<file path="config.mk">
export PLATFORM = ihp-sg13g2
export DESIGN_NAME = if_fetch
export DESIGN_NICKNAME = d
export VERILOG_FILES = /design/src/rtl/if_fetch_pkg.sv /design/src/rtl/if_fetch.sv
export SDC_FILE = /design/constraint.sdc
export NUM_CORES = 1
export LEC_CHECK = 0
export ABC_AREA = 1
export BUFFER_PORTS_ARGS = -buffer_cell sg13g2_buf_2
export CORE_ASPECT_RATIO = 1.1
export CORE_MARGIN = 20
export CORE_UTILIZATION = 35
export DETAILED_ROUTE_END_ITERATION = 16
export GPL_TIMING_DRIVEN = 0
export PLACE_DENSITY_LB_ADDON = 0.1
export RECOVER_POWER = 50
export SLEW_MARGIN = 20
export SYNTH_ARGS = -nofsm -noshare
export SYNTH_HDL_FRONTEND = slang
export SYNTH_SLANG_ARGS = --single-unit
</file>
<file path="constraint.sdc">
create_clock -name clk -period 2.25 [get_ports clk]
set_clock_uncertainty 0.15 [all_clocks]
set_input_delay 0.225 -clock clk [delete_from_list [all_inputs] [get_ports clk]]
set_output_delay 0.225 -clock clk [all_outputs]
set_load 0.02 [all_outputs]
</file>
<file path="src/rtl/if_fetch_pkg.sv">
// Shared constants and state encoding for the instruction-fetch stage.
package if_fetch_pkg;

  localparam logic [31:0] ZERO_WORD  = 32'h0000_0000;
  localparam logic        STOP       = 1'b1;
  localparam logic        NO_STOP    = 1'b0;
  localparam logic        RST_ENABLE = 1'b0;

  typedef enum logic [2:0] {
    S_IDLE,
    S_REQ,
    S_HOLD,
    S_HOLD_PC,
    S_DROP
  } fetch_state_e;

  function automatic logic [31:0] seq_addr(input logic [31:0] addr);
    return addr + 32'd4;
  endfunction

endpackage

</file>
<file path="src/rtl/if_fetch.sv">
// Instruction-fetch stage: PC owner and instruction-bus master feeding if_id,
// with MIPS delay-slot branch handling and exception flush.
module if_fetch
  import if_fetch_pkg::*;
#(
  parameter logic [31:0] RESET_PC = 32'h0000_0000
) (
  input  logic        clk,
  input  logic        rst,
  input  logic [5:0]  stall,
  input  logic        flush,
  input  logic [31:0] new_pc,
  input  logic        branch_flag_i,
  input  logic [31:0] branch_target_address_i,
  output logic        ibus_req,
  output logic [31:0] ibus_addr,
  input  logic        ibus_ack,
  input  logic [31:0] ibus_rdata,
  output logic [31:0] if_pc,
  output logic [31:0] if_inst,
  output logic        stallreq_from_if
);

  fetch_state_e state_q, state_d;
  logic [31:0]  req_addr_q, req_addr_d;
  logic [31:0]  drop_target_q, drop_target_d;
  logic [31:0]  br_target_q, br_target_d;
  logic [31:0]  hold_inst_q, hold_inst_d;
  logic         br_pend_q, br_pend_d;
  logic [31:0]  next_addr;
  logic [31:0]  accept_addr;
  logic         unused_stall;

  assign unused_stall = ^stall[5:2];
  assign ibus_addr    = req_addr_q;

  // A branch arriving in the same cycle its delay slot is accepted redirects directly.
  assign next_addr   = br_pend_q ? br_target_q : seq_addr(req_addr_q);
  assign accept_addr = branch_flag_i ? branch_target_address_i : next_addr;

  always_comb begin
    state_d          = state_q;
    req_addr_d       = req_addr_q;
    drop_target_d    = drop_target_q;
    br_target_d      = br_target_q;
    hold_inst_d      = hold_inst_q;
    br_pend_d        = br_pend_q;
    ibus_req         = 1'b0;
    if_pc            = ZERO_WORD;
    if_inst          = ZERO_WORD;
    stallreq_from_if = 1'b0;

    if (branch_flag_i) begin
      br_pend_d   = 1'b1;
      br_target_d = branch_target_address_i;
    end

    case (state_q)
      S_IDLE: begin
        stallreq_from_if = 1'b1;
        state_d          = S_REQ;
        if (flush) begin
          br_pend_d  = 1'b0;
          req_addr_d = new_pc;
        end
      end
      S_REQ: begin
        ibus_req         = 1'b1;
        stallreq_from_if = !ibus_ack;
        if (flush) begin
          br_pend_d = 1'b0;
          if (ibus_ack) begin
            req_addr_d = new_pc;
          end else begin
            drop_target_d = new_pc;
            state_d       = S_DROP;
          end
        end else if (ibus_ack) begin
          if (stall[1] == NO_STOP) begin
            if_pc      = req_addr_q;
            if_inst    = ibus_rdata;
            req_addr_d = accept_addr;
            br_pend_d  = 1'b0;
            state_d    = (stall[0] == NO_STOP) ? S_REQ : S_HOLD_PC;
          end else begin
            hold_inst_d = ibus_rdata;
            state_d     = S_HOLD;
          end
        end
      end
      S_HOLD: begin
        if (flush) begin
          br_pend_d  = 1'b0;
          req_addr_d = new_pc;
          state_d    = S_REQ;
        end else begin
          // req_addr_q still names the held instruction until it is released.
          if_pc   = req_addr_q;
          if_inst = hold_inst_q;
          if (stall[1] == NO_STOP) begin
            req_addr_d = accept_addr;
            br_pend_d  = 1'b0;
            state_d    = S_REQ;
          end
        end
      end
      S_HOLD_PC: begin
        if (flush) begin
          br_pend_d  = 1'b0;
          req_addr_d = new_pc;
          state_d    = S_REQ;
        end else if (stall[0] == NO_STOP) begin
          state_d = S_REQ;
        end
      end
      S_DROP: begin
        ibus_req         = 1'b1;
        stallreq_from_if = 1'b1;
        if (flush) begin
          br_pend_d = 1'b0;
          if (ibus_ack) begin
            req_addr_d = new_pc;
            state_d    = S_REQ;
          end else begin
            drop_target_d = new_pc;
          end
        end else if (ibus_ack) begin
          req_addr_d = drop_target_q;
          state_d    = S_REQ;
        end
      end
      default: begin
        state_d = S_IDLE;
      end
    endcase
  end

  always_ff @(posedge clk) begin
    if (rst == RST_ENABLE) begin
      state_q       <= S_IDLE;
      req_addr_q    <= RESET_PC;
      drop_target_q <= RESET_PC;
      br_target_q   <= ZERO_WORD;
      hold_inst_q   <= ZERO_WORD;
      br_pend_q     <= 1'b0;
    end else begin
      state_q       <= state_d;
      req_addr_q    <= req_addr_d;
      drop_target_q <= drop_target_d;
      br_target_q   <= br_target_d;
      hold_inst_q   <= hold_inst_d;
      br_pend_q     <= br_pend_d;
    end
  end

endmodule

</file>
; ---- Word-level counts from Yosys, hierarchy flattened
; Index checks and enable logic that the tools add are counted.
[op_classes]
add_sub_neg = 1
n_eq_ne = 11
n_mux = 41
bitwise = 2
n_reduce_logical = 11
[op_table]
columns = cell, n
row1 = 2-to-1 mux 32 bit, 18
row2 = one-hot mux 32 bit (2 select lines), 2
row3 = one-hot mux 32 bit (4 select lines), 1
row4 = adder 32 x 3 -> 32 bit (second input constant), 1
row5 = 2-to-1 mux 3 bit, 8
row6 = != test 3 bit (second input constant), 5
row7 = one-hot mux 3 bit (5 select lines), 1
row8 = AND reduction 4 bit, 2
row9 = 2-to-1 mux 1 bit, 7
row10 = equality test 3 x 2 -> 1 bit (second input constant), 2
row11 = OR reduction 2 bit, 3
row12 = AND reduction 5 bit, 1
row13 = 2-to-1 mux 2 bit, 2
row14 = nonzero test 4 bit, 1
row15 = equality test 3 x 1 -> 1 bit (second input constant), 1
row16 = equality test 3 bit (second input constant), 1
row17 = zero test 3 bit, 1
row18 = one-hot mux 1 bit (3 select lines), 1
row19 = AND reduction 3 bit, 1
row20 = OR reduction 3 bit, 1
row21 = != test 2 x 1 -> 1 bit (second input constant), 1
row22 = != test 2 bit (second input constant), 1
row23 = inverter 1 bit, 2
row24 = one-hot mux 1 bit (2 select lines), 1
row25 = zero test 1 bit, 1
[totals]
ff_bits = 132
inputBits = 107
output_inout_bits = 98
wordCells = 72

; ---- Longest topological paths before layout
; Gate-level depths: netlist of run 1.
[logic_depth]
word_depth = 7
mapped_depth = 18
depth_no_buf = 18

; ---- Worst setup path before layout of run 1
; No wires, ideal clock.
[synth_path]
path_kind = register to register
from = register req_addr_q[3] (netlist: ibus_addr[3])
to = register req_addr_q[31] (netlist: ibus_addr[31])
setup_ps = 122
t_arrival_ps = 2214
required_time_ps = 1978
slack_ps = -236
path_stages_with_launch = 19
n_path_buf = 0
synth_period_minus_slack_ps = 2486
path_cell_list = dfrbpq_1 -> nand2_2 -> nor3_2 -> nand4_1 -> nor3_2 -> nand4_1 -> nor3_2 -> nand4_1 -> nor3_2 -> nand3_1 -> nor3_2 -> nand3_1 -> nor3_2 -> nand2_1 -> nand2_1 -> nand3_1 -> nand2_1 -> nand2_2 -> a21oi_2
[synth_via]
elab_chain_len = 7
elab_cells_between_ends = 8
classes_between = 1 x add/sub / 7 x mux
[synth_lines]
columns = element, line_no
row1 = from (decl), if_fetch.sv:25  ; logic [31:0] req_addr_q, req_addr_d;
row2 = from (signal assigned), if_fetch.sv:148  ; req_addr_q <= req_addr_d;
row3 = adder 32 x 3 -> 32 bit *, if_fetch_pkg.sv:18  ; return addr + 32'd4;
row4 = 2-to-1 mux 32 bit *, if_fetch.sv:38  ; assign next_addr = br_pend_q ? br_target_q : seq_addr(req_addr_q);
row5 = 2-to-1 mux 32 bit *, if_fetch.sv:39  ; assign accept_addr = branch_flag_i ? branch_target_address_i : next_addr;
row6 = 2-to-1 mux 32 bit *, "if_fetch.sv:79, if_fetch.sv:100"
row7 = 2-to-1 mux 32 bit, if_fetch.sv:78  ; end else if (ibus_ack) begin
row8 = 2-to-1 mux 32 bit, if_fetch.sv:70  ; if (flush) begin
row9 = one-hot mux 32 bit (4 select lines) *, if_fetch.sv:58  ; case (state_q)
; Every way passes the cells marked *; elsewhere a longest branch is shown, timed or not. The select of a mux whose other input is x is not followed.
; A chain may end at the register's enable or synchronous reset.

; ---- Worst setup path in the final report of run 1
; Ends and elaborated chain as after synthesis.

==> metrics.yaml, run 1 <==
clock_tree:
  numCtsBuffers: 49
  clkLatencyLatePin_ps: 370
  cts.path.max_buffers: 3
  root_buffer: "buf_8"
  htree_num_levels: 5
  cts_tree: "done"
  clk_pin_slew_ps: 20
  clock_sinks: 132
setup_path:
  slowest_stage: "dfrbpq_2"
  slowest_delay_ps: 190
  crit_arrival_ps: 2700
  ff2ff_path_depth: 21
  critical_path_required_ps: 2350
  cp_max_fo: 3
  crit_path_cell_trace: "nand2_2 -> nor3_2 -> buf_1 -> nand4_1 -> buf_2 -> nor3_2 -> nand4_1 -> nor3_2 -> nand4_1 -> buf_2 -> nor3_2 -> nand3_1 -> nor3_2 -> nand3_1 -> nor3_2 -> nand2_2 -> nand2_1 -> nand3_1 -> nand2_1 -> nand2_2 -> a21oi_2"
  reg2reg_from: "ibus_addr[3]"
  cp-end-kind: "flip-flop"
  path_class: "reg2reg"
  cp_common_cell: "nor3_2"
  r2r_end: "ibus_addr[31]"
  crit_path_start_kind: "flip-flop"
  r2r_slack_ps: -360
timing:
  drv_slew: 0
  finalHoldViolCount: 0
  setup_viol: 14
  maxSlewHeadroom_pct: 86.3
  tightestPinTransition_ps: 343
  min_period_over_period_pct: 116
  layout_min_cycle_time_ps: 2610
  fmax_ghz: 0.384
  rsz0062_at_grt: "true"
  drv_fanout: 1
  setup_ws_ps: -355
floorplanning:
  initial_utilization_pct: 35.8
  die_y_um: 252
  num_rows: 55
  dieArea_um2: 58800
  io_pins: 205
  core-area_um2: 40000
  die_w_um: 233
  nWellTaps: 0
synth:
  synthSimpleGateAreaFrac_pct: 22.4
  synthCells: 1077
  synth_comb_area_leader: "simple AND/OR/NAND/NOR gates"
  synth_common_cells: "165 x nor2_1, 156 x o21ai_1, 140 x inv_1, 132 x dfrbpq_1, 110 x nand2_1"
  ys_warn_count: 1
  ys_seq_elements: 132
  syn-cell-area_um2: 14300
  netlist-cell-type-count: 29
  synthTopCellsByArea: "dfrbpq_1 45%, o21ai_1 9.9%, nor2_1 8.3%"
  synthXorXnorAreaFrac_pct: 0
  yosysSeqAreaShare_pct: 45.1
  synth_most_common_cell: "nor2_1"
  synth.area.mux_share_pct: 0.253
  synth-compound-area-share_pct: 22.1
  synth-main-ff-cell: "dfrbpq_1"
  syn_area_per_cell_um2: 13.3
  netlist.area_leader.share_pct: 45.1
  synth_largest_area_cell: "dfrbpq_1"
drt:
  ant_nets: 0
  drt_iter0_drc: 514
  totalWireLength_um: 46600
  vias: 9185
  drc: 0
  wire_per_inst_um: 27.9
  drt_pre_antenna_iters: 4
  vias_per_cell: 5.49
power:
  powerDensity_nw_per_um2: 373
  leakagePower_nw: 1300
  power.total_mw: 7.88
  vdd_drop_max_uv: 7230
worst_hold_path:
  hold_depth: 5
  hp-start: "stall[0]"
  worstHoldEndpoint: "state_q[1]"
  min_path_type: "in2reg"
global_route:
  track_usage_pct: 10.4
  antenna_found_initial: 0
  grt_overflow: 0
  grt_pass1_vias: 9547
  grt_pass1_wl_um: 68300
  grt_max_degree: 17
run_status:
  status: "complete, but fails checks"
  violations: "fanout limit, setup timing"
layout:
  fillCellCount: 2402
  syn2layout_area_growth_pct: 47.3
  nNetsFinal: 1775
  seqCellArea_um2: 6470
  fin_cells: 1672
  multi_input_area_um2: 6510
  antenna_cells: 0
  drive_above_1_share_pct: 17.1
placement:
  io_buffers: 197
  gp_congestion: 0.540
  placed_cells_incl_taps: 1476
  dp_hpwl_um: 37400
job:
  drv_cap: 0
flip-flops by register name, indices dropped and copies added, names as in the netlist:
name	count
br_pend_q	1
br_target_q	32
drop_target_q	32
hold_inst_q	32
ibus_addr	32
state_q	3
final cells by class:
class,instances,area share (%)
multi-input cells,724,30.8
flip-flops and latches,132,30.6
repair buffers,409,19.9
clock buffers,51,7.19
tie cells,132,4.53
inverters,141,3.70
plain buffers,79,3.17
clock inverters,4,0.103
per-stage QoR:
step	utilization [%]	setup TNS [ps]	hold slack, ps	area [µm²]	worst slack, ps
4_1_cts	52.9	-3460	2.40	21200	-349
3_5_place_dp	44.0	-12340	131	17600	-735
6_report	52.8	-2710	25.8	21100	-355
3_3_place_gp	42.7	-7420	126	17100	-693
5_1_grt	52.8	-13090	28.1	21100	-539
2_1_floorplan	-	-894	115	15300	-191
how the worst max path moves through the flow:
stage,from,end,slack (ps),cells past startpoint
2_1_floorplan,ibus_addr[3],ibus_addr[31],-190,18
4_1_cts,ibus_addr[2],ibus_addr[31],-350,19
6_report,ibus_addr[3],ibus_addr[31],-360,21
3_3_place_gp,ibus_addr[4],ibus_addr[28],-690,18
3_5_place_dp,ibus_addr[4],ibus_addr[28],-740,18
5_1_grt,ibus_addr[3],ibus_addr[31],-540,21
per-layer routing:
metal | part of all wire, % | GRT usage [%] | vias up | wire [µm]
Metal2 | 50 | 25.0 | 4189 | 23200
Metal4 | 4.6 | 0.549 | 0 | 2130
Metal5 | 0 | 0 | - | 0
Metal1 | - | - | 4766 | -
Metal3 | 46 | 16.7 | 230 | 21300
cell usage in the layout (no fill, tap or decap), types with 8 or more instances in the layout:
cell type / count
and2_1: 8
buf_8: 37
tiehi: 132
nand2_2: 9
inv_1: 137
nor3_1: 38
dfrbpq_1: 128
nand2b_1: 8
buf_2: 178
buf_4: 8
buf_1: 203
a221oi_1: 35
inv_2: 8
nand3_1: 47
o21ai_1: 156
buf_16: 16
dlygate4sd3_1: 97
nor2_2: 18
a21oi_1: 103
a22oi_1: 23
nor2_1: 148
nand2_1: 104
kinds of logic after synthesis:
group                  after synthesis
DFF                                132
muxes                                2
buffers and inverters              220
other                                1
and+or+nand+nor                    400
AOI/OAI and AO/OA                  322
timing repair:
item,CTS,global route
pin swaps,23,24
gates cloned,0,0
setup endpoints to repair,43,71
endpoints found under the hold margin,108,0
gates resized for setup,21,30
setup buffers,58,29
hold buffers,97,0
power by group:
| group | total, mW | switching, mW | internal, mW |
|---|---|---|---|
| sequential | 3.57 | 0.111 | 3.45 |
| clock | 3.00 | 0.878 | 2.12 |
| combinational | 1.31 | 0.821 | 0.490 |
worst max-delay path: cells and delay by family, from the launching register on:
kind / cells / cell delay (ps)
AO/OA/AOI/OAI: 1 / 60
buffers and inverters: 3 / 320
flip-flops: 1 / 190
AND/OR/NAND/NOR: 17 / 1770
(Power assumes the default switching activity.)
==> run 2, diff against run 1 <==
Settings changed: CORE_UTILIZATION 35 to 34.
==> run 2 against run 1 <==
Sequential cell count did not move. Sequential share of layout area fell by 0.24 points. Critical endpoint is now ibus_addr[28]. The run still ends with fanout limit, setup timing unresolved. Clock-buffer cell count did not move. Largest power group unchanged.
==> metrics.yaml, run 2 (synthesis gave the netlist of run 1 again) <==
run_status:
  status: "complete, but fails checks"
  violations: "fanout limit, setup timing"
timing:
  drv_slew: 0  # unchanged
  finalHoldViolCount: 0  # unchanged
  drv_fanout: 1  # unchanged
  setup_viol: 11  # -3
  setup_ws_ps: -381  # -25.7 ps
  fmax_ghz: 0.380  # -0.98%
  holdWs_ps: 18.0  # -7.80 ps
  maxSlewHeadroom_pct: 85.9  # -0.46 points
  min_period_over_period_pct: 117  # +1.1 points
  layout_min_cycle_time_ps: 2630  # +25.7 ps
  rsz0062_at_grt: "true"
  setup_tns_ps: -3130  # -420 ps
  tightestPinTransition_ps: 354  # +11.5 ps
placement:
  dp_hpwl_um: 37500  # +0.28%
  io_buffers: 197  # unchanged
  post-place-ws_ps: -677  # +58.1 ps
  gp_congestion: 0.524  # -2.9%
  dpl_cell_area_um2: 17600  # unchanged
  placed_cells_incl_taps: 1476  # unchanged
layout:
  fin_cells: 1682  # +0.60%
  drive_above_1_share_pct: 19.3  # +2.2 points
  final_common_cell: "buf_1"
  design_area_um2: 21300  # +0.79%
  mostFrequentLayoutCells: "198 x buf_1, 194 x buf_2, 156 x o21ai_1"
  final_util_pct: 51.5  # -1.3 points
  nNetsFinal: 1785  # +0.56%
  syn2layout_area_growth_pct: 48.5
  antenna_cells: 0  # unchanged
worst_hold_path:
  hold_depth: 5  # unchanged
  min_path_type: "in2reg"
setup_path:
  crit_arrival_ps: 2720  # +20 ps
  r2r_slack_ps: -380  # -30 ps
  r2r_end: "ibus_addr[28]"
  path_buf_inv: 3  # unchanged
  cp_max_fo: 3  # unchanged
  cp-end-kind: "flip-flop"
  critPathTopFamily: "simple AND/OR/NAND/NOR gates"
  startpoint: "ibus_addr[2]"
  cp_common_cell: "nor3_2"
  slowest_stage: "dfrbpq_2"
  critical_path_required_ps: 2340  # about the same
  path_class: "reg2reg"
  crit_path_cell_trace: "nand2_2 -> nor3_2 -> nand4_1 -> buf_2 -> nor3_2 -> nand4_1 -> nor3_2 -> nand4_1 -> buf_4 -> nor3_2 -> nand3_1 -> nor3_2 -> buf_2 -> nand2_2 -> nor2_2 -> nand2_2 -> nand2_2 -> nand3_1 -> o21ai_1 -> nand3_1 -> a21oi_1"
  endpoint: "ibus_addr[28]"
  ff2ff_path_depth: 21  # unchanged
  path_depth: 21  # unchanged
  crit_path_start_kind: "flip-flop"
  slowest_delay_ps: 190  # about the same
  reg2reg_from: "ibus_addr[2]"
floorplanning:
  nWellTaps: 0  # unchanged
  num_rows: 56  # +1.8%
  die_w_um: 236  # +1.2%
  dieArea_um2: 60200  # +2.5%
  die_y_um: 255  # +1.2%
  io_pins: 205  # unchanged
  core-area_um2: 41400  # +3.3%
  initial_utilization_pct: 34.7  # -1.2 points
power:
  leakagePower_nw: 1380  # +6.4%
  powerDensity_nw_per_um2: 371  # -0.39%
  power.total_mw: 7.91  # +0.40%
  vdd_drop_max_uv: 14600  # +100%
global_route:
  grt_pass1_vias: 9878  # +3.5%
  grt_max_degree: 17  # unchanged
  grt_overflow: 0  # unchanged
  track_usage_pct: 10.4  # +0.045 points
  antenna_found_initial: 0  # unchanged
  grt_pass1_wl_um: 70000  # +2.6%
clock_tree:
  cts.path.max_buffers: 3  # unchanged
  htree_num_levels: 5  # unchanged
  numCtsBuffers: 49  # unchanged
  cts_tree: "done"
  clkLatencyLatePin_ps: 370  # about the same
  root_buffer: "buf_8"
  clock_sinks: 132  # unchanged
  clk_pin_slew_ps: 20  # about the same
drt:
  drt_pre_antenna_iters: 4  # unchanged
  drc: 0  # unchanged
  ant_nets: 0  # unchanged
  drt_iter0_drc: 473  # -8.0%
  vias: 9303  # +1.3%
  wire_per_inst_um: 28.2  # +1.1%
  vias_per_cell: 5.53  # +0.68%
  totalWireLength_um: 47400  # +1.7%
job:
  drv_cap: 0  # unchanged
-- run 2: worst reg2reg max path, stage delays in order (launching register included) --
cell	delay (ps)
dfrbpq_2	190
nand2_2	60
nor3_2	90
nand4_1	130
buf_2	120
nor3_2	100
nand4_1	160
nor3_2	130
nand4_1	140
buf_4	120
nor3_2	90
nand3_1	160
nor3_2	110
buf_2	110
nand2_2	60
nor2_2	110
nand2_2	70
nand2_2	30
nand3_1	90
o21ai_1	60
nand3_1	140
a21oi_1	100
-- run 2: how the worst min path moves through the flow --
| stage | start | to | slack, ps |
|---|---|---|---|
| 2_1_floorplan | drop_target_q[15] | drop_target_q[15] | 120 |
| 5_1_grt | branch_target_address_i[1] | br_target_q[1] | 8 |
| 3_5_place_dp | drop_target_q[15] | drop_target_q[15] | 130 |
| 4_1_cts | branch_target_address_i[0] | br_target_q[0] | 3 |
| 6_report | stall[0] | state_q[1] | 20 |
| 3_3_place_gp | drop_target_q[10] | drop_target_q[10] | 130 |
-- run 2: cell type report --
type                       count  area [µm²]
sequential                   132        6470
clock buffer                  51        1520
timing repair buffer         420        4280
tie                          132         958
multi-input combinational    724        6570
fill                        2491       20100
inverter                     141         797
clock inverter                 4        21.8
buffer                        78         677
-- run 2: metal layers --
metal,global-route usage (%),wire (µm)
Metal2,24.7,23100
Metal5,0,0
Metal4,0.994,2660
Metal3,16.8,21600
-- run 2: what timing repair did --
| action | in CTS | in global routing |
|---|---|---|
| pin swaps | 25 | 37 |
| gates cloned | 0 | 0 |
| resized for setup | 19 | 52 |
| endpoints found under the setup margin | 46 | 56 |
| hold buffers | 94 | 0 |
| setup buffers | 101 | 12 |
| hold endpoints to repair | 102 | 0 |
-- run 2: power breakdown --
part	internal, mW	switching, mW
sequential	3.45	0.111
combinational	0.498	0.836
clock	2.12	0.887
